`src/rtl/detector_pkg.sv`:
```
// rtl/detector_pkg.sv - shared FSM state encoding and seven-segment code table for the 1011 detector
package detector_pkg;

  typedef enum logic [2:0] {
    S0    = 3'd0,
    S1    = 3'd1,
    S10   = 3'd2,
    S101  = 3'd3,
    S1011 = 3'd4
  } state_t;

  localparam int NUM_DIGITS = 10;

  // Active-low codes ordered {dp,g,f,e,d,c,b,a}; dp is always off (bit 7 = 1)
  localparam logic [7:0] SEG_CODES [NUM_DIGITS] = '{
    8'hC0, 8'hF9, 8'hA4, 8'hB0, 8'h99,
    8'h92, 8'h82, 8'hF8, 8'h80, 8'h90
  };

  localparam logic [7:0] SEG_BLANK = 8'hFF;

endpackage

```
`src/rtl/seg7_decoder.sv`:
```
// rtl/seg7_decoder.sv - combinational digit to seven-segment code decode
module seg7_decoder
  import detector_pkg::*;
#(
  parameter bit ACTIVE_LOW = 1'b1
) (
  input  logic [3:0] digit,
  output logic [7:0] code
);

  logic [7:0] code_lo;

  always_comb begin
    code_lo = SEG_BLANK;
    if (digit < 4'(NUM_DIGITS)) begin
      code_lo = SEG_CODES[digit];
    end
    code = ACTIVE_LOW ? code_lo : ~code_lo;
  end

endmodule

```
`src/rtl/detector.sv`:
```
// rtl/detector.sv - overlapping 1011 serial pattern detector with mod-10 match count on a seven-segment display
module detector
  import detector_pkg::*;
#(
  parameter bit SEG_ACTIVE_LOW = 1'b1
) (
  input  logic       clk,
  input  logic       rst_n,
  input  logic       din,
  output logic       dout,
  output logic [7:0] seg
);

  localparam logic [7:0] SEG_ZERO = SEG_ACTIVE_LOW ? SEG_CODES[0] : ~SEG_CODES[0];

  state_t     state;
  state_t     state_nx;
  logic [3:0] count;
  logic [7:0] seg_code;

  always_comb begin
    state_nx = S0;
    case (state)
      S0:      state_nx = din ? S1    : S0;
      S1:      state_nx = din ? S1    : S10;
      S10:     state_nx = din ? S101  : S0;
      S101:    state_nx = din ? S1011 : S10;
      S1011:   state_nx = din ? S1    : S10;
      default: state_nx = S0;
    endcase
  end

  seg7_decoder #(
    .ACTIVE_LOW(SEG_ACTIVE_LOW)
  ) u_seg7_decoder (
    .digit(count),
    .code (seg_code)
  );

  // rst_n is active-high despite its name
  always_ff @(posedge clk or posedge rst_n) begin
    if (rst_n) begin
      state <= S0;
      count <= 4'd0;
      dout  <= 1'b0;
      seg   <= SEG_ZERO;
    end else begin
      state <= state_nx;
      dout  <= (state_nx == S1011);
      if (state_nx == S1011) begin
        count <= (count == 4'd9) ? 4'd0 : count + 4'd1;
      end
      seg <= seg_code;
    end
  end

endmodule

```
`config.mk`:
```
export PLATFORM = ihp-sg13g2
export DESIGN_NAME = detector
export DESIGN_NICKNAME = d
export VERILOG_FILES = /design/src/rtl/detector_pkg.sv /design/src/rtl/seg7_decoder.sv /design/src/rtl/detector.sv
export SDC_FILE = /design/constraint.sdc
export NUM_CORES = 1
export LEC_CHECK = 0
export BUFFER_PORTS_ARGS = -buffer_cell sg13g2_buf_2
export CAP_MARGIN = 20
export CORE_AREA = 20 20 83 86
export CTS_CLUSTER_DIAMETER = 60
export DETAILED_ROUTE_END_ITERATION = 7
export DIE_AREA = 0 0 103 106
export GPL_TIMING_DRIVEN = 0
export PLACE_DENSITY_LB_ADDON = 0.1
export SLEW_MARGIN = 5
export SYNTH_ARGS = -nofsm -noshare
export SYNTH_HDL_FRONTEND = slang
export SYNTH_SLANG_ARGS = --single-unit
```
`constraint.sdc`:
```
create_clock -name clk -period 1.4 [get_ports clk]
set_clock_uncertainty 0.05 [all_clocks]
set_input_delay 0.07 -clock clk [delete_from_list [all_inputs] [get_ports clk]]
set_output_delay 0.07 -clock clk [all_outputs]
set_load 0.02 [all_outputs]
```
======== Word-level counts from Yosys, hierarchy flattened ========
Memory sizes are Yosys's and may differ from the RTL's.
Cells that the tools add are included.
cells by class
  add/sub/neg operators ................... 1
  multipliers ............................. 0
  divide/modulo/power cells ............... 0
  magnitude comparators ................... 2
  equality and inequality tests ........... 6
  shifts and indexed selects .............. 0
  muxes and demuxes ....................... 9
  bitwise operators ....................... 1
  reduce and logical (&&, ||, !) cells .... 2
operators by type and width
  kind                                                                   count
  8-bit two-way mux                                                      3
  3-bit one-hot mux with 4 select lines                                  1
  3-bit by 2-bit equality test with 1-bit output, second input constant  2
  3-bit equality test, second input constant                             2
  5-bit >= comparator, second input constant                             1
  4-bit NOT with 5-bit output                                            1
  4-bit by 1-bit adder with 4-bit output, second input constant          1
  4-bit equality test, second input constant                             1
  4-bit < comparator, second input constant                              1
  2-bit two-way mux                                                      2
  4-bit two-way mux                                                      1
  3-bit by 1-bit equality test with 1-bit output, second input constant  1
  3-bit logical NOT                                                      1
  3-bit two-way mux                                                      1
  2-bit OR reduction                                                     1
  1-bit two-way mux                                                      1
storage, ports and cells
  register bits ........................... 16
  latch bits .............................. 0
  memory bits (writable) .................. 0
  memory bits (read-only) ................. 128
  input port bits ......................... 3
  output and inout port bits .............. 9
  word-level logic and storage cells ...... 26
  memories kept ........................... 1
memory list
  name              words  bits a word  read ports  clocked after memory_dff  wr ports  RTL line            text
  (name not given)  16     8            1           0                         0         seg7_decoder.sv:16  code_lo = SEG_CODES[digit];

======== Logic depth before layout (Yosys ltp) ========
Gate-level depths: netlist (run 1).
  depth after elaboration ................. 5
  gate-level depth with buffers ........... 4
  depth with buffers taken out ............ 4

======== Cells and area by module ========
From an unflattened synthesis (run 1), not the netlist that was laid out.
unflattened totals
  cell total of the unflattened synthesis .. 72
  area, all modules ....................... 1273.6 µm²
modules (own cells, without submodules)
  module        instances  cells each  area an instance (µm²)
  detector      1          44          988.8
  seg7_decoder  1          28          284.8

======== Worst setup path after synthesis (run 1) ========
No wires, ideal clock.
  path type ............................... register to register
  from .................................... register dout (netlist name)
  to ...................................... register count[1]
  setup time .............................. 0.117 ns
  arrival ................................. 0.668 ns
  data required time ...................... 1.233 ns
  slack ................................... 0.565 ns
  stages on the path, launching flop included .. 5
  cell sequence ........................... dfrbpq_1 nor2b_2 nand4_1 nor3_1 a21o_1
RTL lines
  item                    RTL line        text
  end signal: assignment  detector.sv:51  count <= (count == 4'd9) ? 4'd0 : count + 4'd1;
  end: declaration        detector.sv:18  logic [3:0] count;

======== Final worst setup path (run 1) ========
  from .................................... register state[0]
  to ...................................... register count[1]
on the way
  word-level cells in the longest chain between the ends .. 4
  elaborated cells between the ends (all ways) .. 8
  classes of those cells .................. eq/ne (5); mux (1); reduce/logical (2)
ends and longest elaborated chain
  item                                                                                   RTL line        text
  start: declaration                                                                     detector.sv:16  state_t state;
  start signal: assignment                                                               detector.sv:48  state <= state_nx;
  3-bit equality test or 3-bit by 1-bit equality test with 1-bit output (tied branches)  detector.sv:23  case (state)
  2-bit OR reduction (no line)                                                           -
  3-bit one-hot mux with 4 select lines (*)                                              detector.sv:23
  3-bit equality test (*)                                                                detector.sv:50  if (state_nx == S1011) begin
Every way passes the cells marked *; elsewhere a longest branch is shown, timed or not.
A chain may end at the register's enable or synchronous reset.

==> results of run 1 <==
==> worst max-delay path: stages, from the launching register on <==
cell      delay (ns)
dfrbpq_1        0.21
nor2b_2         0.13
nand4_1         0.21
nor3_1          0.12
a21o_1          0.09
==> cells in the mapped netlist, drive strengths merged <==
cell	n
a21o	3
a21oi	5
a22oi	1
and2	1
buf	2
dfrbpq	14
inv	5
nand2	6
nand2b	2
nand3	2
nand3b	1
nand4	1
nor2	4
nor2b	3
nor3	3
o21ai	6
tiehi	1
xnor2	3
==> area by class of cell <==
class                   count  area (sq um)  area share [%]
multi-input cells          41           396            30.9
clock buffers               3          27.2            2.13
flip-flops and latches     14           686            53.6
plain buffers               2          16.3            1.28
repair buffers             14           120            9.36
inverters                   5          27.2            2.13
tie cells                   1          7.26           0.567
==> layout by cell type, fill, tap and decap left out <==
cell type / Yosys / final
dfrbpq_1: 14 / 14
a21oi_1: 5 / 5
nand2_1: 6 / 6
a21o_1: 3 / 3
nand3_1: 2 / 2
xnor2_1: 3 / 3
buf_1: 1 / 5
nand4_1: 1 / 1
nor2b_1: 1 / 1
tiehi: 1 / 1
and2_1: 1 / 1
buf_2: 1 / 14
o21ai_1: 6 / 6
nor3_1: 3 / 3
nor2b_2: 2 / 2
a22oi_1: 1 / 1
nand3b_1: 1 / 1
nor2_1: 4 / 4
nand2b_1: 2 / 2
inv_1: 5 / 5
==> flip-flops by register name, indices dropped and copies added, names as in the netlist <==
name / count
count: 4
seg: 7
state: 2
dout: 1
==> per-layer routing <==
metal   track usage, %  vias up  wire, microns
Metal2            6.25      202            908
Metal5               0        -              0
Metal3            3.52        7            735
Metal4               0        0             23
Metal1               -      254              -
==> logic make-up after synthesis <==
group | count (synthesis) | share of synthesized area (%)
XOR/XNOR | 3 | 3.85
flip-flops | 14 | 60.6
other | 1 | 0.641
buffers and inverters | 7 | 3.85
AND/OR/NAND/NOR | 23 | 17.9
AO/OA/AOI/OAI | 15 | 13.1
==> where the power goes <==
part	internal [W]	switching, W
Sequential	0.000759	0.0000564
Combinational	0.000171	0.000236
Clock	0.0000433	0.0000785
Total	0.000973	0.000371
==> per-stage QoR <==
stage / util (%) / area (sq um) / hold WS (ns) / instances
floorplan: - / 1130 / 0.107 / 63
global placement: 32.4 / 1220 / 0.204 / 73
detailed placement: 33.2 / 1250 / 0.204 / 77
CTS: 33.9 / 1280 / 0.0161 / 80
global route: 33.9 / 1280 / 0.0175 / 80
finish: 33.9 / 1280 / 0.0202 / 80
==> worst max path at each step <==
stage,startpoint,endpoint,slack (ns),cells after the start
finish,state[0]$_DFF_PP0_,count[1]$_DFFE_PP0P_,0.48,4
floorplan,dout$_DFF_PP0_,count[1]$_DFFE_PP0P_,0.57,4
detailed placement,state[0]$_DFF_PP0_,count[1]$_DFFE_PP0P_,0.49,4
CTS,state[0]$_DFF_PP0_,count[1]$_DFFE_PP0P_,0.47,4
global route,state[0]$_DFF_PP0_,count[1]$_DFFE_PP0P_,0.40,4
global placement,state[0]$_DFF_PP0_,count[1]$_DFFE_PP0P_,0.48,4
==> impl_metrics.env, run 1 <==
export IMPL_area_delta_synth_final_pct=13.0
export IMPL_fillers=246
export IMPL_end_kind="register"
export IMPL_wl_per_cell_microns=20.8
export IMPL_cp_data_required_time_ns=1.42
export IMPL_n_tap_cell=0
export IMPL_cp_max_fo=3
export IMPL_path_class="reg2reg"
export IMPL_r2r_start="state[0]$_DFF_PP0_"
export IMPL_grt_ovfl_total=0
export IMPL_reg2reg_to="count[1]$_DFFE_PP0P_"
export IMPL_place_gp_congestion=0.469
export IMPL_clk_insertion_delay_late_ns=0.18
export IMPL_worst_ep_arrival_time_ns=0.94
export IMPL_netlist_area_leader_share_pct=60.6
export IMPL_antenna_found_initial=0
export IMPL_cts_buffers=3
export IMPL_io_buffer_count=10
export IMPL_cts_setup_buffers=0
export IMPL_num_io_pins=12
export IMPL_max_freq_mhz=1090
export IMPL_min_to="state[0]$_DFF_PP0_"
export IMPL_drive_gt1_share_pct=20.0
export IMPL_dieHeight_microns=106
export IMPL_cts_root_buf="buf_2"
export IMPL_cts_resized=0
export IMPL_finalHoldViolCount=0
export IMPL_fp_dieArea_sq_mm=0.0109
export IMPL_grt_max_degree=9
export IMPL_seq_area_frac_synth_pct=60.6
export IMPL_htree_levels=1
export IMPL_syn_inst=63
export IMPL_max_cap_violations=0
export IMPL_layout_min_cycle_time_ns=0.920
export IMPL_power_total_w=0.00134
export IMPL_cts_tree="built"
export IMPL_yosys_register_bits=14
export IMPL_p_leak_nw=162
export IMPL_grt_pass1_wl_microns=2670
export IMPL_dp_hpwl_microns=1270
export IMPL_synth_nets=66
export IMPL_antenna_left=0
export IMPL_drtPass1Iterations=3
export IMPL_syn_area_sq_mm=0.00113
export IMPL_slew_violations=0
export IMPL_place_ws_ns=0.486
export IMPL_max_slew_margin_pct=91.2
export IMPL_wl_microns=1670
export IMPL_tightestPinTransition_ns=0.221
export IMPL_synth_top_cell_by_area="dfrbpq_1"
export IMPL_fin_setup_tns_ns=0
export IMPL_num_antenna_cells=0
export IMPL_ir_drop_uv=3220
export IMPL_drt_iter0_drc=30
export IMPL_critPathLaunchType="register"
export IMPL_rows=16
export IMPL_core_sq_mm=0.00377
export IMPL_initial_utilization_pct=30.0
export IMPL_via_per_inst=5.79
export IMPL_powerDensity_mw_per_mm2=1050
export IMPL_synth_cell_types=20
export IMPL_vias=463
export IMPL_reg2reg_slack_ns=0.48
export IMPL_nets=85
export IMPL_drc=0
export IMPL_whs_path_depth=2
export IMPL_min_delay_start="din"
export IMPL_hold_buffers=0
export IMPL_synth_area_per_cell_sq_um=18.0
export IMPL_hp_class="in2reg"
export IMPL_synthTopCellsByArea="dfrbpq_1, o21ai_1, a21oi_1"
export IMPL_clk_pin_slew_ns=0.08
export IMPL_rsz0062_at_grt="no"
export IMPL_postLayoutSetupSlackWorst_ns=0.480
export IMPL_yosys_warnings=1
export IMPL_reg2reg_depth=4
export IMPL_drv_fanout=0
export IMPL_fin_crit_sh_pct=65.7
export IMPL_setup_viol=0
export IMPL_status="complete, no violations"
export IMPL_die_x_microns=103
export IMPL_grt_pass1_vias=462
export IMPL_clock_path_buffers=2
export IMPL_grtUsageTotal_pct=2.34
export IMPL_cts_sinks=14
No activity file was read; power rests on OpenSTA's default activity.
==> inputs of run 2 (changes only) <==
--- a/config.mk
+++ b/config.mk
@@ -5,12 +5,13 @@
 export SDC_FILE = /design/constraint.sdc
 export NUM_CORES = 1
 export LEC_CHECK = 0
+export ABC_AREA = 1
 export BUFFER_PORTS_ARGS = -buffer_cell sg13g2_buf_2
 export CAP_MARGIN = 20
-export CORE_AREA = 20 20 83 86
+export CORE_MARGIN = 20
+export CORE_UTILIZATION = 30
 export CTS_CLUSTER_DIAMETER = 60
 export DETAILED_ROUTE_END_ITERATION = 7
-export DIE_AREA = 0 0 103 106
 export GPL_TIMING_DRIVEN = 0
 export PLACE_DENSITY_LB_ADDON = 0.1
 export SLEW_MARGIN = 5
==> constraint.sdc (replaced) <==
create_clock -name clk -period 0.8 [get_ports clk]
set_clock_uncertainty 0.05 [all_clocks]
set_input_delay 0.04 -clock clk [delete_from_list [all_inputs] [get_ports clk]]
set_output_delay 0.04 -clock clk [all_outputs]
set_load 0.02 [all_outputs]
==> impl_metrics.env, run 2 <==
export IMPL_htree_levels=1
export IMPL_grt_ovfl_total=0
export IMPL_critPathLaunchType="register"
export IMPL_place_inst=85
export IMPL_rsz0062_at_grt="yes"
export IMPL_io_buffer_count=10
export IMPL_fin_crit_sh_pct=100
export IMPL_holdWs_ns=0.0284
export IMPL_fin_setup_tns_ns=-0.000211
export IMPL_status="finished with violations"
export IMPL_path_class="reg2reg"
export IMPL_seq_area_frac_synth_pct=58.5
export IMPL_core_sq_mm=0.00351
export IMPL_largest_register_ff_count=7
export IMPL_synth_area_per_cell_sq_um=16.3
export IMPL_clock_path_buffers=2
export IMPL_setup_viol=1
export IMPL_cts_buffers=3
export IMPL_grt_max_degree=9
export IMPL_r2r_start="dout$_DFF_PP0_"
export IMPL_top_regs="seg (7), count (4), state (2)"
export IMPL_critPathBufInv=2
export IMPL_layout_common_cells="buf_2, nand2_1, inv_1"
export IMPL_clk_pin_slew_ns=0.07
export IMPL_fin_util_pct=40.5
export IMPL_violations="negative setup slack"
export IMPL_end_kind="register"
export IMPL_synthTopCellsByCount="nand2_1, dfrbpq_1, inv_1"
export IMPL_max_flop_register="seg"
export IMPL_powerDensity_mw_per_mm2=1790
export IMPL_routed_wl_metal3_microns=826
export IMPL_netlist_area_leader_share_pct=58.5
export IMPL_wl_microns=1940
export IMPL_slew_violations=0
export IMPL_p_leak_nw=133
export IMPL_nets=101
export IMPL_drc=0
export IMPL_fillers=240
export IMPL_slowest_delay_ns=0.21
export IMPL_synth_cell_types=19
export IMPL_drtPass1Iterations=4
export IMPL_wl_metal2_microns=1070
export IMPL_tightestPinTransition_ns=0.220
export IMPL_whs_path_depth=4
export IMPL_grt_pass1_wl_microns=3180
export IMPL_yosysMostFrequentCell="nand2_1"
export IMPL_final_cells=96
export IMPL_hp_class="in2reg"
export IMPL_drv_fanout=0
export IMPL_grtUsageTotal_pct=2.69
export IMPL_synth_nets=75
export IMPL_initial_utilization_pct=33.4
export IMPL_syn_area_sq_mm=0.00117
export IMPL_n_tap_cell=0
export IMPL_layout_min_cycle_time_ns=0.800
export IMPL_cp_max_fo=7
export IMPL_fp_dieArea_sq_mm=0.0105
export IMPL_ir_drop_uv=9150
export IMPL_drive_gt1_share_pct=35.4
export IMPL_antenna_found_initial=0
export IMPL_dr_wl_metal4_microns=40
export IMPL_cp_depth=5
export IMPL_postLayoutSetupSlackWorst_ns=-0.000211
export IMPL_synth_ff_type="dfrbpq_1"
export IMPL_area_delta_synth_final_pct=21.2
export IMPL_mostFrequentLayoutCell="buf_2"
export IMPL_worst_ep_arrival_time_ns=0.81
export IMPL_max_slew_margin_pct=91.2
export IMPL_wl_per_cell_microns=20.2
export IMPL_dieHeight_microns=103
export IMPL_synth_top_cell_by_area="dfrbpq_1"
export IMPL_crit_family="flip-flops"
export IMPL_worstPathCellList="inv_2, nand2_2, nor2_2, buf_1, xnor2_1"
export IMPL_clk_insertion_delay_late_ns=0.17
export IMPL_power_total_w=0.00255
export IMPL_max_freq_mhz=1250
export IMPL_yosys_warnings=1
export IMPL_cp_data_required_time_ns=0.81
export IMPL_place_gp_congestion=0.473
export IMPL_finalHoldViolCount=0
export IMPL_grt_pass1_vias=537
export IMPL_cts_root_buf="buf_2"
export IMPL_num_antenna_cells=0
export IMPL_crit_path_start="dout$_DFF_PP0_"
export IMPL_yosys_register_bits=14
export IMPL_reg2reg_depth=5
export IMPL_min_delay_start="din"
export IMPL_die_x_microns=103
export IMPL_rows=15
export IMPL_drt_iter0_drc=30
export IMPL_antenna_left=0
export IMPL_syn_inst=72
export IMPL_critPathSlowestCell="dfrbpq_2"
export IMPL_synthTopCellsByArea="dfrbpq_1, nand2_1, inv_1"
export IMPL_num_io_pins=12
export IMPL_cts_tree="built"
export IMPL_cts_sinks=14
export IMPL_via_per_inst=5.52
export IMPL_dp_hpwl_microns=1260
export IMPL_vias=530
export IMPL_max_cap_violations=0
==> run 2: layer usage <==
layer / part of all wire, % / GRT usage [%]
Metal5: 0 / 0
Metal4: 2.1 / 0
Metal3: 43 / 4.45
Metal2: 55 / 6.58
==> run 2: final cells by class <==
cell class	count	area (sq um)	share of cell area, %
flip-flops and latches	14	697	49.0
multi-input cells	42	399	28.1
repair buffers	22	207	14.6
inverters	13	76.2	5.36
clock buffers	3	27.2	1.92
plain buffers	1	7.26	0.511
tie cells	1	7.26	0.511
==> run 2: path summary, 6_finish.rpt <==
kind / endpoint / slack, ns
worst max-delay path: count[0]$_DFFE_PP0P_ / -0.0002
worst min-delay path: state[1]$_DFF_PP0_ / 0.03
worst max register to register: count[0]$_DFFE_PP0P_ / -0.0002
worst min register to register: state[0]$_DFF_PP0_ / 0.24
max in group asynchronous: seg[6]$_DFF_PP1_ / 0.18
min in group asynchronous: count[0]$_DFFE_PP0P_ / 0.23
==> run 2: per-stage QoR <==
stage               cell area [sq um]  worst slack, ns
finish                           1420        -0.000211
global route                     1420          -0.0530
CTS                              1360          0.00141
detailed placement               1280           -0.162
global placement                 1260         -0.00249
floorplan                        1170           0.0431
==> run 2: what timing repair did <==
item                                    CTS  global route
endpoints found under the hold margin     1             0
endpoints found under the setup margin   10            10
setup buffers                             4             4
resized for setup                         6            12
hold buffers                              1             0
pin swaps                                 2             6
gates cloned                              0             0
==> run 2: where the power goes <==
group	internal (W)	switching, W
Clock	0.0000755	0.000130
Combinational	0.000390	0.000492
Sequential	0.00134	0.000124
==> run 2: worst min-delay path: cells and delay by family <==
kind	cells	cell delay [ns]
buf+inv	2	0.10
simple gates	1	0.04
compound gates	1	0.04
==> run 2: kinds of logic (layout without fill, tap and decap cells) <==
kind of cell    after synthesis  in the layout  share of synthesized area (%)
simple gates                 28             28                           19.7
compound gates               11             11                           8.67
buf+inv                      15             39                           8.82
other cells                   1              1                          0.619
xor+xnor                      3              3                           3.72
flops                        14             14                           58.5
==> inputs of run 3 (changes only) <==
==> constraint.sdc (replaced) <==
create_clock -name clk -period 1 [get_ports clk]
set_clock_uncertainty 0.05 [all_clocks]
set_input_delay 0.05 -clock clk [delete_from_list [all_inputs] [get_ports clk]]
set_output_delay 0.05 -clock clk [all_outputs]
set_load 0.02 [all_outputs]
==> impl_metrics.env, run 3 (synthesized netlist as in run 2, its figures left out) <==
export IMPL_status="complete, no violations"
export IMPL_rows=15
export IMPL_top_regs="seg (7), count (4), state (2)"
export IMPL_cts_root_buf="buf_2"
export IMPL_drtPass1Iterations=4
export IMPL_area_delta_synth_final_pct=15.2
export IMPL_rsz0062_at_grt="no"
export IMPL_wl_per_cell_microns=18.1
export IMPL_final_cells=90
export IMPL_wl_microns=1630
export IMPL_antenna_found_initial=0
export IMPL_path_class="reg2reg"
export IMPL_nets=95
export IMPL_largest_register_ff_count=7
export IMPL_max_cap_violations=0
export IMPL_power_total_w=0.00193
export IMPL_die_x_microns=103
export IMPL_mostFrequentLayoutCell="nand2_1"
export IMPL_n_tap_cell=0
export IMPL_max_slew_margin_pct=91.3
export IMPL_p_switching_w=0.000530
export IMPL_layout_min_cycle_time_ns=0.878
export IMPL_finalHoldViolCount=0
export IMPL_num_antenna_cells=0
export IMPL_drt_iter0_drc=24
export IMPL_grt_ovfl_total=0
export IMPL_fp_dieArea_sq_mm=0.0105
export IMPL_cts_sinks=14
export IMPL_dr_wl_metal4_microns=2
export IMPL_cp_max_fo=8
export IMPL_num_io_pins=12
export IMPL_io_buffer_count=10
export IMPL_ir_drop_uv=12100
export IMPL_drc=0
export IMPL_grt_max_degree=9
export IMPL_regArea_sq_um=688
export IMPL_setup_viol=0
export IMPL_end_kind="register"
export IMPL_slew_violations=0
export IMPL_worst_ep_arrival_time_ns=0.89
export IMPL_fillers=230
export IMPL_drv_fanout=0
export IMPL_clk_insertion_delay_late_ns=0.17
export IMPL_cp_data_required_time_ns=1.01
export IMPL_grt_pass1_wl_microns=2960
export IMPL_hp_class="in2async"
export IMPL_critPathLaunchType="register"
export IMPL_clkPwrFrac_pct=8.4
export IMPL_tightestPinTransition_ns=0.218
export IMPL_via_per_inst=5.17
export IMPL_cts_tree="built"
export IMPL_initial_utilization_pct=33.4
export IMPL_wl_metal2_microns=851
export IMPL_switching_share_pct=27.5
export IMPL_max_flop_register="seg"
export IMPL_p_leak_nw=140
export IMPL_fin_setup_tns_ns=0
export IMPL_antenna_left=0
export IMPL_place_gp_congestion=0.473
export IMPL_layout_common_cells="nand2_1, buf_2, dfrbpq_1"
export IMPL_grtUsageTotal_pct=2.50
export IMPL_routed_wl_metal3_microns=772
export IMPL_pwr_share_seq_pct=59.4
export IMPL_cts_buffers=3
export IMPL_core_sq_mm=0.00351
export IMPL_multiInputGateArea_sq_um=379
export IMPL_vias=465
export IMPL_clk_pin_slew_ns=0.07
export IMPL_place_inst=85
export IMPL_p_comb_share_pct=32.2
export IMPL_grt_pass1_vias=516
export IMPL_max_freq_mhz=1140
export IMPL_htree_levels=1
export IMPL_clock_path_buffers=2
export IMPL_fin_crit_sh_pct=87.8
export IMPL_p_int_w=0.00140
export IMPL_dieHeight_microns=103
export IMPL_dp_hpwl_microns=1260
export IMPL_powerDensity_mw_per_mm2=1430
export IMPL_drive_gt1_share_pct=24.4
[run 3: critical path, cell delays in order, from the launching register on]
cell	delay, ns
dfrbpq_2	0.20
buf_8	0.07
buf_4	0.09
nor2_2	0.10
buf_1	0.12
nor2_1	0.04
inv_1	0.06
o21ai_1	0.05
[run 3: layout make-up]
| class | count | area share (%) |
|---|---|---|
| Sequential cell | 14 | 50.9 |
| Multi-Input combinational cell | 42 | 28.1 |
| Timing Repair Buffer | 15 | 10.6 |
| Inverter | 13 | 5.51 |
| Buffer | 2 | 2.28 |
| Clock buffer | 3 | 2.02 |
| Tie cell | 1 | 0.538 |
[run 3: worst paths after layout]
path,start,end,slack (ns),cells past startpoint
setup / recovery,count[1]$_DFFE_PP0P_,seg[1]$_DFF_PP0_,0.12,7
hold / removal,rst_n,count[0]$_DFFE_PP0P_,0.24,3
setup reg to reg,count[1]$_DFFE_PP0P_,seg[1]$_DFF_PP0_,0.12,7
hold reg to reg,state[1]$_DFF_PP0_,state[0]$_DFF_PP0_,0.26,1
max in group asynchronous,rst_n,seg[6]$_DFF_PP1_,0.37,4
min in group clk,state[1]$_DFF_PP0_,state[0]$_DFF_PP0_,0.26,1
[run 3: layer usage]
| metal | GRT usage (%) | vias up | part of all wire [%] |
|---|---|---|---|
| Metal3 | 4.34 | 2 | 48 |
| Metal4 | 0 | 0 | 0.12 |
| Metal5 | 0 | - | 0 |
| Metal1 | - | 268 | - |
| Metal2 | 5.85 | 195 | 52 |
[run 3: power groups by stage]
stage | clock network (W) | registers (W) | logic, W
2_1_floorplan | 0 | 0.00120 | 0.000363
3_3_place_gp | 0 | 0.00115 | 0.000592
3_5_place_dp | 0 | 0.00116 | 0.000590
4_1_cts | 0.000166 | 0.00114 | 0.000594
5_1_grt | 0.000185 | 0.00116 | 0.000704
6_report | 0.000162 | 0.00114 | 0.000621
[run 3: repair_timing]
action | CTS | global route
hold buffers | 1 | 0
endpoints found under the hold margin | 1 | 0
setup endpoints to repair | 0 | 6
resized for setup | 0 | 5
setup buffers | 0 | 1
[run 3: stage by stage]
stage / utilization [%] / worst slack, ns / area (sq um) / hold WS, ns
floorplan: - / 0.243 / 1170 / 0.0856
global placement: 36.0 / 0.198 / 1260 / 0.174
detailed placement: 36.6 / 0.0378 / 1280 / 0.178
CTS: 37.8 / 0.0100 / 1330 / 0.253
global route: 38.4 / 0.0234 / 1350 / 0.275
finish: 38.4 / 0.122 / 1350 / 0.242
